### src/rtl/echo_tof_capture.sv
// rtl/echo_tof_capture.sv - ultrasonic echo time-of-flight capture after a burst
// Blanks transducer ringing, then times a glitch-filtered echo or reports a timeout.
module echo_tof_capture #(
  parameter int CNT_W       = 16,
  parameter int BLANK_CYC   = 480,
  parameter int TIMEOUT_CYC = 60000,
  parameter int ECHO_MIN_HI = 3
) (
  input  logic             gclk,
  input  logic             rst,
  input  logic             burst_finish,
  input  logic             echo_in,
  output logic             busy,
  output logic [CNT_W-1:0] tof_cnt,
  output logic             tof_timeout,
  output logic             tof_valid
);

  localparam int HI_W = $clog2(ECHO_MIN_HI + 1);
  localparam logic [CNT_W-1:0] BLANK_LAST = CNT_W'(BLANK_CYC - 1);
  localparam logic [CNT_W-1:0] TO_LAST    = CNT_W'(TIMEOUT_CYC - 1);
  localparam logic [HI_W-1:0]  HI_LAST    = HI_W'(ECHO_MIN_HI - 1);

  typedef enum logic [1:0] {IDLE, BLANK, LISTEN} state_t;

  state_t            state, state_nxt;
  logic              echo_m, echo_s, bf_d;
  logic [CNT_W-1:0]  cnt, cnt_nxt;
  logic [HI_W-1:0]   hi_run, hi_run_nxt;
  logic              armed, armed_nxt;
  logic              start, detect, timeout;

  // bf_d resets high so a burst_finish level held across reset is not seen as an edge
  always_ff @(posedge gclk or posedge rst) begin
    if (rst) begin
      echo_m <= 1'b0;
      echo_s <= 1'b0;
      bf_d   <= 1'b1;
    end else begin
      echo_m <= echo_in;
      echo_s <= echo_m;
      bf_d   <= burst_finish;
    end
  end

  assign start   = burst_finish & ~bf_d;
  assign detect  = (state == LISTEN) & armed & echo_s & (hi_run == HI_LAST);
  assign timeout = (state == LISTEN) & (cnt == TO_LAST) & ~detect;

  always_ff @(posedge gclk or posedge rst) begin
    if (rst) state <= IDLE;
    else     state <= state_nxt;
  end

  always_comb begin
    state_nxt = state;
    case (state)
      IDLE:    if (start) state_nxt = BLANK;
      BLANK:   if (cnt == BLANK_LAST) state_nxt = LISTEN;
      LISTEN:  if (detect | timeout) state_nxt = IDLE;
      default: state_nxt = IDLE;
    endcase
  end

  // Arming waits for echo_s to be low once, so ringing still high at LISTEN entry cannot detect
  always_comb begin
    cnt_nxt    = cnt;
    hi_run_nxt = hi_run;
    armed_nxt  = armed;
    case (state)
      IDLE: begin
        if (start) begin
          cnt_nxt    = '0;
          hi_run_nxt = '0;
          armed_nxt  = 1'b0;
        end
      end
      BLANK: cnt_nxt = cnt + CNT_W'(1);
      LISTEN: begin
        cnt_nxt = cnt + CNT_W'(1);
        if (!echo_s) begin
          armed_nxt  = 1'b1;
          hi_run_nxt = '0;
        end else if (armed) begin
          hi_run_nxt = hi_run + HI_W'(1);
        end
      end
      default: cnt_nxt = cnt;
    endcase
  end

  always_ff @(posedge gclk or posedge rst) begin
    if (rst) begin
      cnt         <= '0;
      hi_run      <= '0;
      armed       <= 1'b0;
      busy        <= 1'b0;
      tof_cnt     <= '0;
      tof_timeout <= 1'b0;
      tof_valid   <= 1'b0;
    end else begin
      cnt       <= cnt_nxt;
      hi_run    <= hi_run_nxt;
      armed     <= armed_nxt;
      busy      <= (state_nxt != IDLE);
      tof_valid <= detect | timeout;
      if (detect) begin
        tof_cnt     <= cnt;
        tof_timeout <= 1'b0;
      end else if (timeout) begin
        tof_cnt     <= '1;
        tof_timeout <= 1'b1;
      end
    end
  end

endmodule

### config.mk
export PLATFORM = ihp-sg13g2
export DESIGN_NAME = echo_tof_capture
export DESIGN_NICKNAME = d
export VERILOG_FILES = /design/src/rtl/echo_tof_capture.sv
export SDC_FILE = /design/constraint.sdc
export NUM_CORES = 1
export LEC_CHECK = 0
export BUFFER_PORTS_ARGS = -buffer_cell sg13g2_buf_4
export CORE_MARGIN = 25
export CORE_UTILIZATION = 24
export CTS_BUF_LIST = sg13g2_buf_4 sg13g2_buf_8 sg13g2_buf_16
export DETAILED_ROUTE_END_ITERATION = 10
export PLACE_DENSITY_LB_ADDON = 0.25
export SLEW_MARGIN = 20
export SYNTH_ARGS = -nofsm -noshare
export SYNTH_HDL_FRONTEND = slang
export SYNTH_SLANG_ARGS = --single-unit
### constraint.sdc
create_clock -name gclk -period 1.6 [get_ports gclk]
set_input_delay 0.24 -clock gclk [delete_from_list [all_inputs] [get_ports gclk]]
set_output_delay 0.24 -clock gclk [all_outputs]
set_load 0.02 [all_outputs]
### Word-level counts from Yosys, hierarchy flattened

Cells that the tools add are included.

| word-level totals | value |
|---|---|
| bits in registers | 43 |
| bits in latches | 0 |
| memory bits (writable) | 0 |
| bits in read-only memories | 0 |
| input port bits | 4 |
| output and inout port bits | 19 |
| logic and storage cells | 56 |
| memories kept | 0 |

| operators by class | value |
|---|---|
| add/subtract/negate cells | 2 |
| $mul | 0 |
| div/mod/pow operators | 0 |
| magnitude comparators | 0 |
| eq/ne operators | 8 |
| shifts and indexed selects | 0 |
| mux-type cells | 17 |
| bitwise gates (word level) | 9 |
| reductions and logical operators | 9 |

Operator list:

| kind | count |
|---|---|
| 16-bit two-way mux | 3 |
| 16-bit one-hot mux with 2 select lines | 1 |
| 16-bit by 1-bit adder with 16-bit output (second input constant) | 1 |
| 16-bit == test (second input constant) | 1 |
| 16-bit by 9-bit == test with 1-bit output (second input constant) | 1 |
| 2-bit two-way mux | 6 |
| 2-bit nonzero test | 4 |
| 1-bit AND | 6 |
| 2-bit one-hot mux with 3 select lines | 1 |
| 3-bit AND reduction | 2 |
| 2-bit == test (second input constant) | 2 |
| 1-bit two-way mux | 4 |
| 2-bit != test (second input constant) | 2 |
| 2-bit one-hot mux with 2 select lines | 1 |
| 3-bit != test (second input constant) | 1 |
| 2-bit by 1-bit adder with 2-bit output (second input constant) | 1 |
| 2-bit by 1-bit == test with 1-bit output (second input constant) | 1 |
| 2-bit zero test | 1 |
| 1-bit inverter | 2 |
| 1-bit one-hot mux with 2 select lines | 1 |
| 2-bit AND reduction | 1 |
| 2-bit OR reduction | 1 |
| 1-bit bitwise OR | 1 |

### Logic depth before layout (Yosys ltp)

Gate-level depths: netlist of run 1.

| logic depth | value |
|---|---|
| depth after elaboration | 10 |
| gate-level depth with buffers | 7 |
| mapped depth without buffers | 5 |

### Least setup slack after synthesis of run 1

OpenSTA, ideal clock, no wires.

| timing | value |
|---|---|
| path kind | reg2reg |
| start point | register state[0] |
| end point | register tof_cnt[10] |
| setup time | 0.121 ns |
| arrival time | 0.985 ns |
| data required time | 1.479 ns |
| setup slack | 0.494 ns |
| cell stages (with the launch flop) | 7 |
| path buffers | 2 |
| cell sequence | dfrbpq_1 -> buf_8 -> nand2b_2 -> nor4_2 -> buf_8 -> nor3_2 -> a21oi_2 |

| on the way | value |
|---|---|
| word-level cells in the longest chain between the ends | 7 |

RTL lines:

| item | RTL line | RTL |
|---|---|---|
| from (decl) | 26 | `state_t state, state_nxt;` |
| from (signal assigned) | 52 | `else state <= state_nxt;` |
| 2-bit == test (*) | 47, 48 |  |
| 1-bit AND (3 in series) | 47 | `assign detect = (state == LISTEN) & armed & echo_s & (hi_run == HI_LAST);` |
| 1-bit inverter | 48 | `assign timeout = (state == LISTEN) & (cnt == TO_LAST) & ~detect;` |
| 1-bit AND | 48 |  |
| 2-bit nonzero test (no line) | -- |  |
| to (signal assigned) | 108 | `tof_cnt <= cnt;` |
| to (decl) | 14 | `output logic [CNT_W-1:0] tof_cnt,` |

Mark *: on every way between the ends. The rest lies on a longest branch, timed or not.
A chain may end at the register's enable or synchronous reset.

### Worst setup path in the final report of run 1

| timing | value |
|---|---|
| start point | register cnt[2] |
| end point | register busy |

| on the way | value |
|---|---|
| word-level cells in the longest chain between the ends | 7 |

RTL lines:

| item | RTL line | RTL |
|---|---|---|
| from (decl) | 28 | `logic [CNT_W-1:0] cnt, cnt_nxt;` |
| from (signal assigned) | 102 | `cnt <= cnt_nxt;` |
| 16-bit == test | 48 |  |
| 1-bit AND (2 in series) | 48 |  |
| 1-bit bitwise OR | 60 | `LISTEN: if (detect \| timeout) state_nxt = IDLE;` |
| 2-bit two-way mux | 60 |  |
| 2-bit one-hot mux with 3 select lines (*) | 57 | `case (state)` |
| 2-bit nonzero test (*) | 105 | `busy <= (state_nxt != IDLE);` |
| to (signal assigned) | 105 |  |
| to (decl) | 13 | `output logic busy,` |

Marks and branches as above.

==> run_results.csv, run 1 <==
group,metric,value,unit
run_status,run_status,"complete, no violations",
placed_design,dpl.hpwl,5110,µm
routing,vias,1524,
routing,wl_metal3,3330,µm
min_path,hold_path_class,"in -> reg",
timing,drv_fanout,0,
timing,layout_setup_ws,245,ps
grt,grt_pass1_wl,10700,µm
routing,routed_wl,6600,µm
synth,ys_ff_latch,43,
die,die_h,175,µm
timing,period_needed,1350,ps
synth,yosysTopAreaCell,"dfrbpq_1",
critical_path,rr_worst_depth,6,
clock_tree,cts-root-buf,"buf_4",
power,p_per_area,559,mW/mm²
synth,synth_seq_area_share,56.1,%
die,rows,32,
finish,seqCellArea,0.00211,mm²
synth,yosys.area_share.simple,21.8,%
finish,nNetsFinal,252,
critical_path,worstSetupStartpointType,"flip-flop",
clock_tree,numCtsBuffers,9,
finish,area_growth,13.0,%
placed_design,dp_slack,261,ps
finish,nFillCells,1023,
synth,synth_top_area_share,56.1,%
die,top_level_ports,23,
clock_tree,worstSkewPairLatency,230,ps
synth,synth_comb_area_leader,"simple AND/OR/NAND/NOR gates",
synth,synth_compound_area_share,9.86,%
critical_path,crit_end,"busy$_DFF_PP0_",
timing,fin_tns_setup,0,ps
routing,routed-wl-metal4,117,µm
routing,ant_nets,0,
grt,antenna_found_initial,0,
timing,fmax,738,MHz
grt,first_global_vias,1695,
critical_path,worst-r2r-setup-slack,250,ps
critical_path,r2r_start,"cnt[2]$_DFFE_PP0P_",
die,dieArea,0.0306,mm²
synth,ys.flop_type,"dfrbpq_1",
clock_tree,cts_setup_buffers,0,
placed_design,gp_congestion,0.485,
timing,setup-violations-final,0,
timing,fin_hold_ws,99.7,ps
critical_path,worstPathRequired,1700,ps
placed_design,placement.io_buffers,22,
synth,yosysMostFrequentCell,"dfrbpq_1",
die,die_w,175,µm
synth,synthXorXnorAreaFrac,5.03,%
clock_tree,h-tree-depth,3,
die,core,0.0150,mm²
routing,firstDrtPassIters,4,
routing,avgRoutedWirePerCell,26.3,µm
critical_path,crit_path_end_kind,"flip-flop",
clock_tree,cts_resized,0,
critical_path,worstPathArrival,1460,ps
timing,skew,4.82,ps
timing,worst_pin_slew,258,ps
critical_path,worstSetupPathType,"reg -> reg",
timing,final_max_slew_viol_count,0,
timing,rsz0062_at_grt,"no",
synth,netlist-cell-type-count,29,
timing,max_slew_margin,89.7,%
die,nWellTaps,0,
synth,ys_top_cells_by_count,"43 x dfrbpq_1, 23 x nor2_1, 19 x inv_1",
grt,grt_max_degree,9,
clock_tree,clk_path_buf_depth,2,
synth,synth_area,0.00375,mm²
timing,min_period_over_period,84.7,%
synth,syn_avg_cell_area,18.5,µm²
routing,wl_metal2,3150,µm
clock_tree,cts_tree,"built",
synth,syn_nets,207,
power,irDropWorstVdd,0.00513,V
routing,first_iter_violations,57,
grt,grt_overflow,0,
clock_tree,clk_pin_slew,50,ps
finish,drive_above_1_share,23.1,%
clock_tree,cts_sinks,43,
critical_path,worstPathMaxFanout,7,
critical_path,reg2reg_to,"busy$_DFF_PP0_",
synth,yosysWarnings,1,
finish,diodes,0,
synth,synth_mux_area_share,0.532,%
clock_tree,postCtsHoldBufs,0,
routing,drcViolationCount,0,
critical_path,cp-startpoint,"cnt[2]$_DFFE_PP0P_",
finish,multi_input_area,0.00140,mm²
die,start_util,25.0,%
power,power_leakage,694,nW
grt,track_usage,3.13,%
routing,viasPerCell,6.07,
synth,synthCells,203,
timing,hold_violations,0,
job,max-cap-violations,0,
synth,synth_area_leaders,"dfrbpq_1 56%, a21oi_2 5.4%, nor2_1 4.4%",
[how the worst min path moves through the flow]
stage / startpoint / end / slack [ps] / cells past startpoint
after floorplan: echo_m$_DFF_PP0_ / echo_s$_DFF_PP0_ / 180 / 0
after global placement: echo_m$_DFF_PP0_ / echo_s$_DFF_PP0_ / 180 / 0
after detailed placement: echo_m$_DFF_PP0_ / echo_s$_DFF_PP0_ / 180 / 0
after CTS: echo_in / echo_m$_DFF_PP0_ / 80 / 1
after global routing: echo_in / echo_m$_DFF_PP0_ / 70 / 1
final: echo_in / echo_m$_DFF_PP0_ / 100 / 1
[layer usage]
| metal | GRT usage, % | up-vias | part of all wire (%) |
|---|---|---|---|
| Metal5 | 0 | - | 0 |
| Metal4 | 0 | 0 | 1.8 |
| Metal3 | 5.64 | 21 | 50 |
| Metal2 | 6.99 | 690 | 48 |
| Metal1 | - | 813 | - |
[critical path, cell delays in order, from the launching register on]
cell,delay [ps]
dfrbpq_1,220
nand3_1,180
nor4_2,210
and4_1,270
buf_1,180
or3_2,120
a21oi_1,50
[kinds of logic (layout without fill, tap and decap cells)]
family                 Yosys count  after routing
AND/OR/NAND/NOR                 87             87
flip-flops                      43             43
AO/OA/AOI/OAI                   32             32
buffers and inverters           27             75
XOR/XNOR                        13             13
multiplexers                     1              1
[cell usage in the layout (no fill, tap or decap), types with 7 or more instances in the layout]
| cell | instances |
|---|---|
| inv_1 | 24 |
| nand4_1 | 7 |
| nor2_1 | 23 |
| xnor2_1 | 11 |
| nand3_1 | 9 |
| a21oi_1 | 8 |
| dfrbpq_1 | 43 |
| nor3_1 | 17 |
| buf_4 | 32 |
| nand2_1 | 10 |
| a21oi_2 | 14 |
| o21ai_1 | 9 |
| buf_1 | 16 |
[through the flow]
step / util [%] / power [mW] / instance area, µm² / instances
final: 28.2 / 2.37 / 4240 / 251
after global routing: 28.2 / 2.48 / 4240 / 251
after CTS: 28.2 / 2.40 / 4240 / 251
after detailed placement: 27.2 / 1.93 / 4080 / 237
after global placement: 27.2 / 1.93 / 4080 / 237
after floorplan: - / 1.85 / 3750 / 203
[report_power, final]
| group | switching (mW) | internal [mW] | total [mW] |
|---|---|---|---|
| sequential | 0.0519 | 1.59 | 1.64 |
| combinational | 0.164 | 0.101 | 0.266 |
| clock | 0.247 | 0.216 | 0.464 |
| total | 0.464 | 1.91 | 2.37 |
[state kept, by name (all words and copies together), names as in the netlist, 2 cells and up]
signal,cells
cnt,16
hi_run,2
state,2
tof_cnt,16
[area by class of cell]
| type | instances | area share, % |
|---|---|---|
| repair buffers | 42 | 11.2 |
| clock inverters | 5 | 0.642 |
| inverters | 19 | 2.44 |
| clock buffers | 9 | 3.08 |
| multi-input cells | 133 | 32.9 |
| flip-flops and latches | 43 | 49.7 |
Power figures use the tool's default switching activity.
==> run 2: changes to the inputs <==
clock period = 1.3 ns   (was 1.6 ns; I/O delays follow)
==> run_results.csv, run 2 (same netlist as run 1, synthesis figures left out) <==
group,metric,value,unit
run_status,run_status,"complete, no violations",
clock_tree,worstSkewPairLatency,230,ps
clock_tree,clk_path_buf_depth,2,
timing,drv_fanout,0,
placed_design,dpl.hpwl,5030,µm
timing,max_slew_margin,87.0,%
timing,skew,6.93,ps
critical_path,worstPathArrival,1320,ps
finish,final_common_cell,"dfrbpq_1",
clock_tree,cts_tree,"built",
timing,fin_hold_ws,48.4,ps
critical_path,cp_top_family,"simple AND/OR/NAND/NOR gates",
die,nWellTaps,0,
routing,avgRoutedWirePerCell,24.4,µm
power,p_per_area,658,mW/mm²
critical_path,crit_path_end_kind,"flip-flop",
timing,hold_violations,0,
critical_path,worstSetupStartpointType,"flip-flop",
die,die_h,175,µm
routing,drcViolationCount,0,
critical_path,timing.critical_path.mode_cell,"buf_1",
finish,diodes,0,
finish,fin_util,29.9,%
placed_design,placed_area,0.00429,mm²
finish,top_regs,"cnt (16), tof_cnt (16)",
die,core,0.0150,mm²
timing,final_max_slew_viol_count,0,
die,die_w,175,µm
critical_path,path_buf_inv,2,
finish,fin_cells,269,
critical_path,path_cells,"nand3_1 > nor4_2 > and4_2 > buf_1 > buf_1 > nor3_1 > a21oi_2",
timing,fmax,826,MHz
placed_design,gp_congestion,0.488,
clock_tree,h-tree-depth,3,
die,dieArea,0.0306,mm²
placed_design,place_inst,251,
critical_path,worstPathMaxFanout,4,
grt,grt_pass1_wl,10500,µm
routing,routed_wl,6560,µm
routing,viasPerCell,5.78,
grt,grt_overflow,0,
finish,area_growth,19.6,%
placed_design,placement.io_buffers,22,
clock_tree,clk_pin_slew,50,ps
grt,first_global_vias,1648,
die,top_level_ports,23,
grt,track_usage,3.06,%
timing,worst_pin_slew,327,ps
finish,nNetsFinal,270,
power,irDropWorstVdd,0.0133,V
critical_path,worstPathRequired,1410,ps
die,rows,32,
finish,multi_input_area,0.00140,mm²
grt,antenna_found_initial,0,
finish,layout_common_cells,"42 x dfrbpq_1, 33 x buf_4, 24 x inv_1",
job,max-cap-violations,0,
critical_path,worstSetupPathType,"reg -> reg",
finish,drive_above_1_share,26.4,%
grt,grt_max_degree,9,
clock_tree,cts_sinks,43,
die,start_util,25.0,%
finish,post-route-cell-area,0.00449,mm²
power,power_leakage,680,nW
min_path,hold_path_class,"in -> reg",
timing,period_needed,1210,ps
critical_path,crit_path_top_delay_cell,"and4_2",
finish,seqCellArea,0.00211,mm²
routing,vias,1554,
routing,first_iter_violations,64,
critical_path,crit_path_max_incr_delay,240,ps
finish,nFillCells,1013,
clock_tree,numCtsBuffers,9,
timing,setup-violations-final,0,
routing,ant_nets,0,
timing,min_period_over_period,93.2,%
clock_tree,cts-root-buf,"buf_4",
routing,firstDrtPassIters,4,
## run 2: cell count changes in the layout (fill, tap and decap cells not counted)
cell,delta
and4_2,+1
dfrbpq_1,-1
buf_4,+1
buf_2,+4
dfrbpq_2,+1
buf_1,+7
and4_1,-1
buf_8,+6
## run 2: cell type report
class,instances,area share (%)
timing repair buffer,60,16.0
clock buffer,9,2.91
sequential,43,47.0
clock inverter,5,0.606
multi-input combinational,133,31.2
inverter,19,2.30
## run 2: worst paths after layout
| kind | startpoint | endpoint | slack, ps | cells after the start |
|---|---|---|---|---|
| max in group asynchronous | rst | tof_cnt[13]$_DFFE_PP0P_ | 680 | 3 |
| hold reg to reg | echo_m$_DFF_PP0_ | echo_s$_DFF_PP0_ | 200 | 0 |
| setup / recovery | cnt[2]$_DFFE_PP0P_ | tof_cnt[1]$_DFFE_PP0P_ | 90 | 7 |
| setup reg to reg | cnt[2]$_DFFE_PP0P_ | tof_cnt[1]$_DFFE_PP0P_ | 90 | 7 |
| hold / removal | echo_in | echo_m$_DFF_PP0_ | 50 | 1 |
| min in group asynchronous | rst | cnt[2]$_DFFE_PP0P_ | 350 | 2 |
## run 2: worst register-to-register path, stage delays in order, from the launching register on
cell	delay, ps
dfrbpq_1	210
nand3_1	170
nor4_2	160
and4_2	240
buf_1	120
buf_1	90
nor3_1	40
a21oi_2	50
## run 2: per-layer routing
metal | vias to the layer above | global-route usage [%] | routed length [µm]
Metal1 | 854 | - | -
Metal2 | 689 | 7.08 | 3300
Metal3 | 11 | 5.35 | 3220
Metal4 | 0 | 0 | 47
Metal5 | - | 0 | 0
## run 2: through the flow
stage / total power, mW / TNS, ps / worst slack (ps)
6_report: 2.95 / 0 / 89.0
5_1_grt: 3.09 / -4.22 / -4.22
4_1_cts: 2.98 / 0 / 29.5
3_5_place_dp: 2.41 / 0 / 16.3
3_3_place_gp: 2.41 / 0 / 60.1
2_1_floorplan: 2.28 / 0 / 147
## run 2: where the power goes
group	switching, mW	internal, mW	total (mW)
Clock	0.303	0.266	0.570
Sequential	0.0550	1.96	2.01
Combinational	0.216	0.155	0.371
## run 2: timing repair
action | in CTS | in global routing
pin swaps | 0 | 4
hold buffers | 0 | 0
endpoints found under the setup margin | 1 | 19
setup buffers | 0 | 4
resized for setup | 1 | 3
==> run 3: changes to the inputs <==
ABC_AREA = 1   (was not set)
==> run_results.csv, run 3 <==
group,metric,value,unit
synth,ys.flop_type,"dfrbpq_1",
power,irDropWorstVdd,0.0117,V
routing,routed.top_layer,"Metal4",
min_path,hold_path_end,"echo_m$_DFF_PP0_",
routing,routed-wl-metal4,54,µm
job,max-cap-violations,0,
routing,drcViolationCount,0,
critical_path,reg2reg_to,"tof_cnt[6]$_DFFE_PP0P_",
placed_design,dpl.hpwl,4800,µm
clock_tree,postCtsHoldBufs,0,
power,power_leakage,675,nW
clock_tree,cts_tree,"built",
synth,synth_mux_area_share,0,%
routing,firstDrtPassIters,4,
synth,syn_avg_cell_area,17.1,µm²
timing,fin_tns_setup,0,ps
grt,track_usage,3.05,%
routing,avgRoutedWirePerCell,23.2,µm
finish,nFillCells,1007,
clock_tree,clk_pin_slew,40,ps
min_path,worstHoldStart,"echo_in",
synth,synth_comb_area_leader,"simple AND/OR/NAND/NOR gates",
die,core,0.0147,mm²
finish,final_common_cell,"dfrbpq_1",
synth,synth_area_leaders,"dfrbpq_1 59%, nor2_1 4.8%, a21oi_1 4.3%",
critical_path,worstSetupStartpointType,"flip-flop",
clock_tree,cts_sinks,43,
routing,wl_metal2,2940,µm
synth,synth_top_area_share,58.5,%
routing,routed_wl,6080,µm
clock_tree,h-tree-depth,3,
clock_tree,worstSkewPairLatency,240,ps
die,top_level_ports,23,
run_status,run_status,"complete, no violations",
synth,netlist-cell-type-count,21,
timing,period_needed,1150,ps
critical_path,worstPathArrival,1260,ps
routing,first_iter_violations,38,
clock_tree,clk_path_buf_depth,2,
placed_design,gp_congestion,0.459,
critical_path,worst-r2r-setup-slack,150,ps
timing,setup-violations-final,0,
timing,max_slew_margin,91.1,%
critical_path,r2r_start,"state[1]$_DFF_PP0_",
synth,ys_ff_latch,43,
grt,grt_pass1_wl,9730,µm
critical_path,worstPathRequired,1410,ps
min_path,hold_path_class,"in -> reg",
synth,synth_compound_area_share,9.18,%
timing,skew,6.46,ps
clock_tree,numCtsBuffers,9,
die,nWellTaps,0,
placed_design,place_inst,248,
routing,ant_nets,0,
grt,antenna_found_initial,0,
synth,ys_top_cells_by_count,"43 x dfrbpq_1, 25 x inv_1, 24 x nor2_1",
synth,yosys.area_share.simple,25.4,%
die,die_h,172,µm
timing,min_period_over_period,88.1,%
timing,drv_fanout,0,
grt,first_global_vias,1605,
min_path,hold_depth,1,
finish,fin_util,28.6,%
critical_path,rr_worst_depth,9,
finish,drive_above_1_share,31.3,%
placed_design,placement.io_buffers,22,
die,die_w,172,µm
timing,hold_violations,0,
synth,synthXorXnorAreaFrac,0,%
finish,nNetsFinal,263,
grt,grt_overflow,0,
routing,viasPerCell,5.55,
finish,fin_cells,262,
timing,worst_pin_slew,224,ps
synth,yosysWarnings,1,
synth,syn_nets,214,
routing,vias,1455,
die,rows,32,
timing,rsz0062_at_grt,"no",
timing,final_max_slew_viol_count,0,
clock_tree,cts_setup_buffers,0,
die,dieArea,0.0297,mm²
synth,yosysMostFrequentCell,"dfrbpq_1",
clock_tree,cts-root-buf,"buf_4",
routing,wl_metal3,3090,µm
timing,fmax,873,MHz
finish,area_growth,17.2,%
finish,layout_common_cells,"43 x dfrbpq_1, 32 x buf_4, 30 x inv_1",
finish,diodes,0,
finish,top_regs,"cnt (16), tof_cnt (16)",
synth,synth_seq_area_share,58.5,%
synth,synthCells,210,
critical_path,worstPathMaxFanout,7,
synth,yosysTopAreaCell,"dfrbpq_1",
critical_path,crit_path_end_kind,"flip-flop",
critical_path,worstSetupPathType,"reg -> reg",
die,start_util,24.4,%
grt,grt_max_degree,9,
synth,synth_area,0.00360,mm²
power,p_per_area,682,mW/mm²
-- run 3: changes by cell type after synthesis, sizes merged, moves of 3 or more --
| cell | change |
|---|---|
| a21oi | +4 |
| nor2 | +14 |
| nand2 | +17 |
| o21ai | -4 |
| xnor2 | -11 |
| nand4 | -3 |
| or3 | -3 |
| buf | -5 |
| nor4 | -3 |
| nor3 | -3 |
| inv | +13 |
-- run 3: routing by layer --
layer | track usage [%] | up-vias
Metal5 | 0 | -
Metal1 | - | 813
Metal3 | 5.45 | 12
Metal4 | 0 | 0
Metal2 | 6.90 | 630
-- run 3: report_power, final --
group          total (mW)  switching, mW  internal [mW]
sequential           2.03         0.0694           1.96
combinational       0.284          0.169          0.116
clock               0.563          0.297          0.265
total                2.87          0.536           2.34
-- run 3: how the worst max path moves through the flow --
stage	startpoint	endpoint	slack (ps)	cells after the start
after floorplan	rst	armed$_DFFE_PP0P_	150	1
after global placement	state[1]$_DFF_PP0_	tof_cnt[11]$_DFFE_PP0P_	130	9
after detailed placement	state[1]$_DFF_PP0_	tof_cnt[14]$_DFFE_PP0P_	120	9
after CTS	state[1]$_DFF_PP0_	tof_cnt[14]$_DFFE_PP0P_	100	9
after global routing	state[1]$_DFF_PP0_	tof_cnt[14]$_DFFE_PP0P_	8	9
final	state[1]$_DFF_PP0_	tof_cnt[6]$_DFFE_PP0P_	150	9
-- run 3: area by class of cell --
cell class                      count  area, µm²  area share [%]
Sequential cell                    43       2110            50.0
Multi-Input combinational cell    132       1250            29.6
Timing Repair Buffer               41        508            12.0
Inverter                           32        194            4.60
Clock buffer                        9        131            3.10
Clock inverter                      5       27.2           0.645
-- run 3: kinds of logic after synthesis --
group	Yosys count
AO/OA/AOI/OAI	31
buffers and inverters	35
flip-flops	43
AND/OR/NAND/NOR	101
-- run 3: timing repair --
action                                  4_1_cts  5_1_grt
endpoints found under the hold margin         0        0
gates resized for setup                       0        1
endpoints found under the setup margin        0       12
-- run 3: worst max-delay path: stages (launching register included) --
cell,delay [ps]
dfrbpq_1,220
inv_2,50
nor2_2,100
inv_2,60
nor2_2,60
nand4_1,160
nand2_2,120
buf_2,150
nor2_1,50
a21oi_1,60
-- run 3: metrics by stage --
step	total power, mW	area [µm²]	setup slack [ps]	hold slack, ps
global route	3.01	4220	8.15	12.4
floorplan	2.24	3600	147	184
CTS	2.90	4210	98.0	33.5
detailed placement	2.34	4050	115	184
global placement	2.33	4050	130	184
finish	2.87	4220	154	44.3
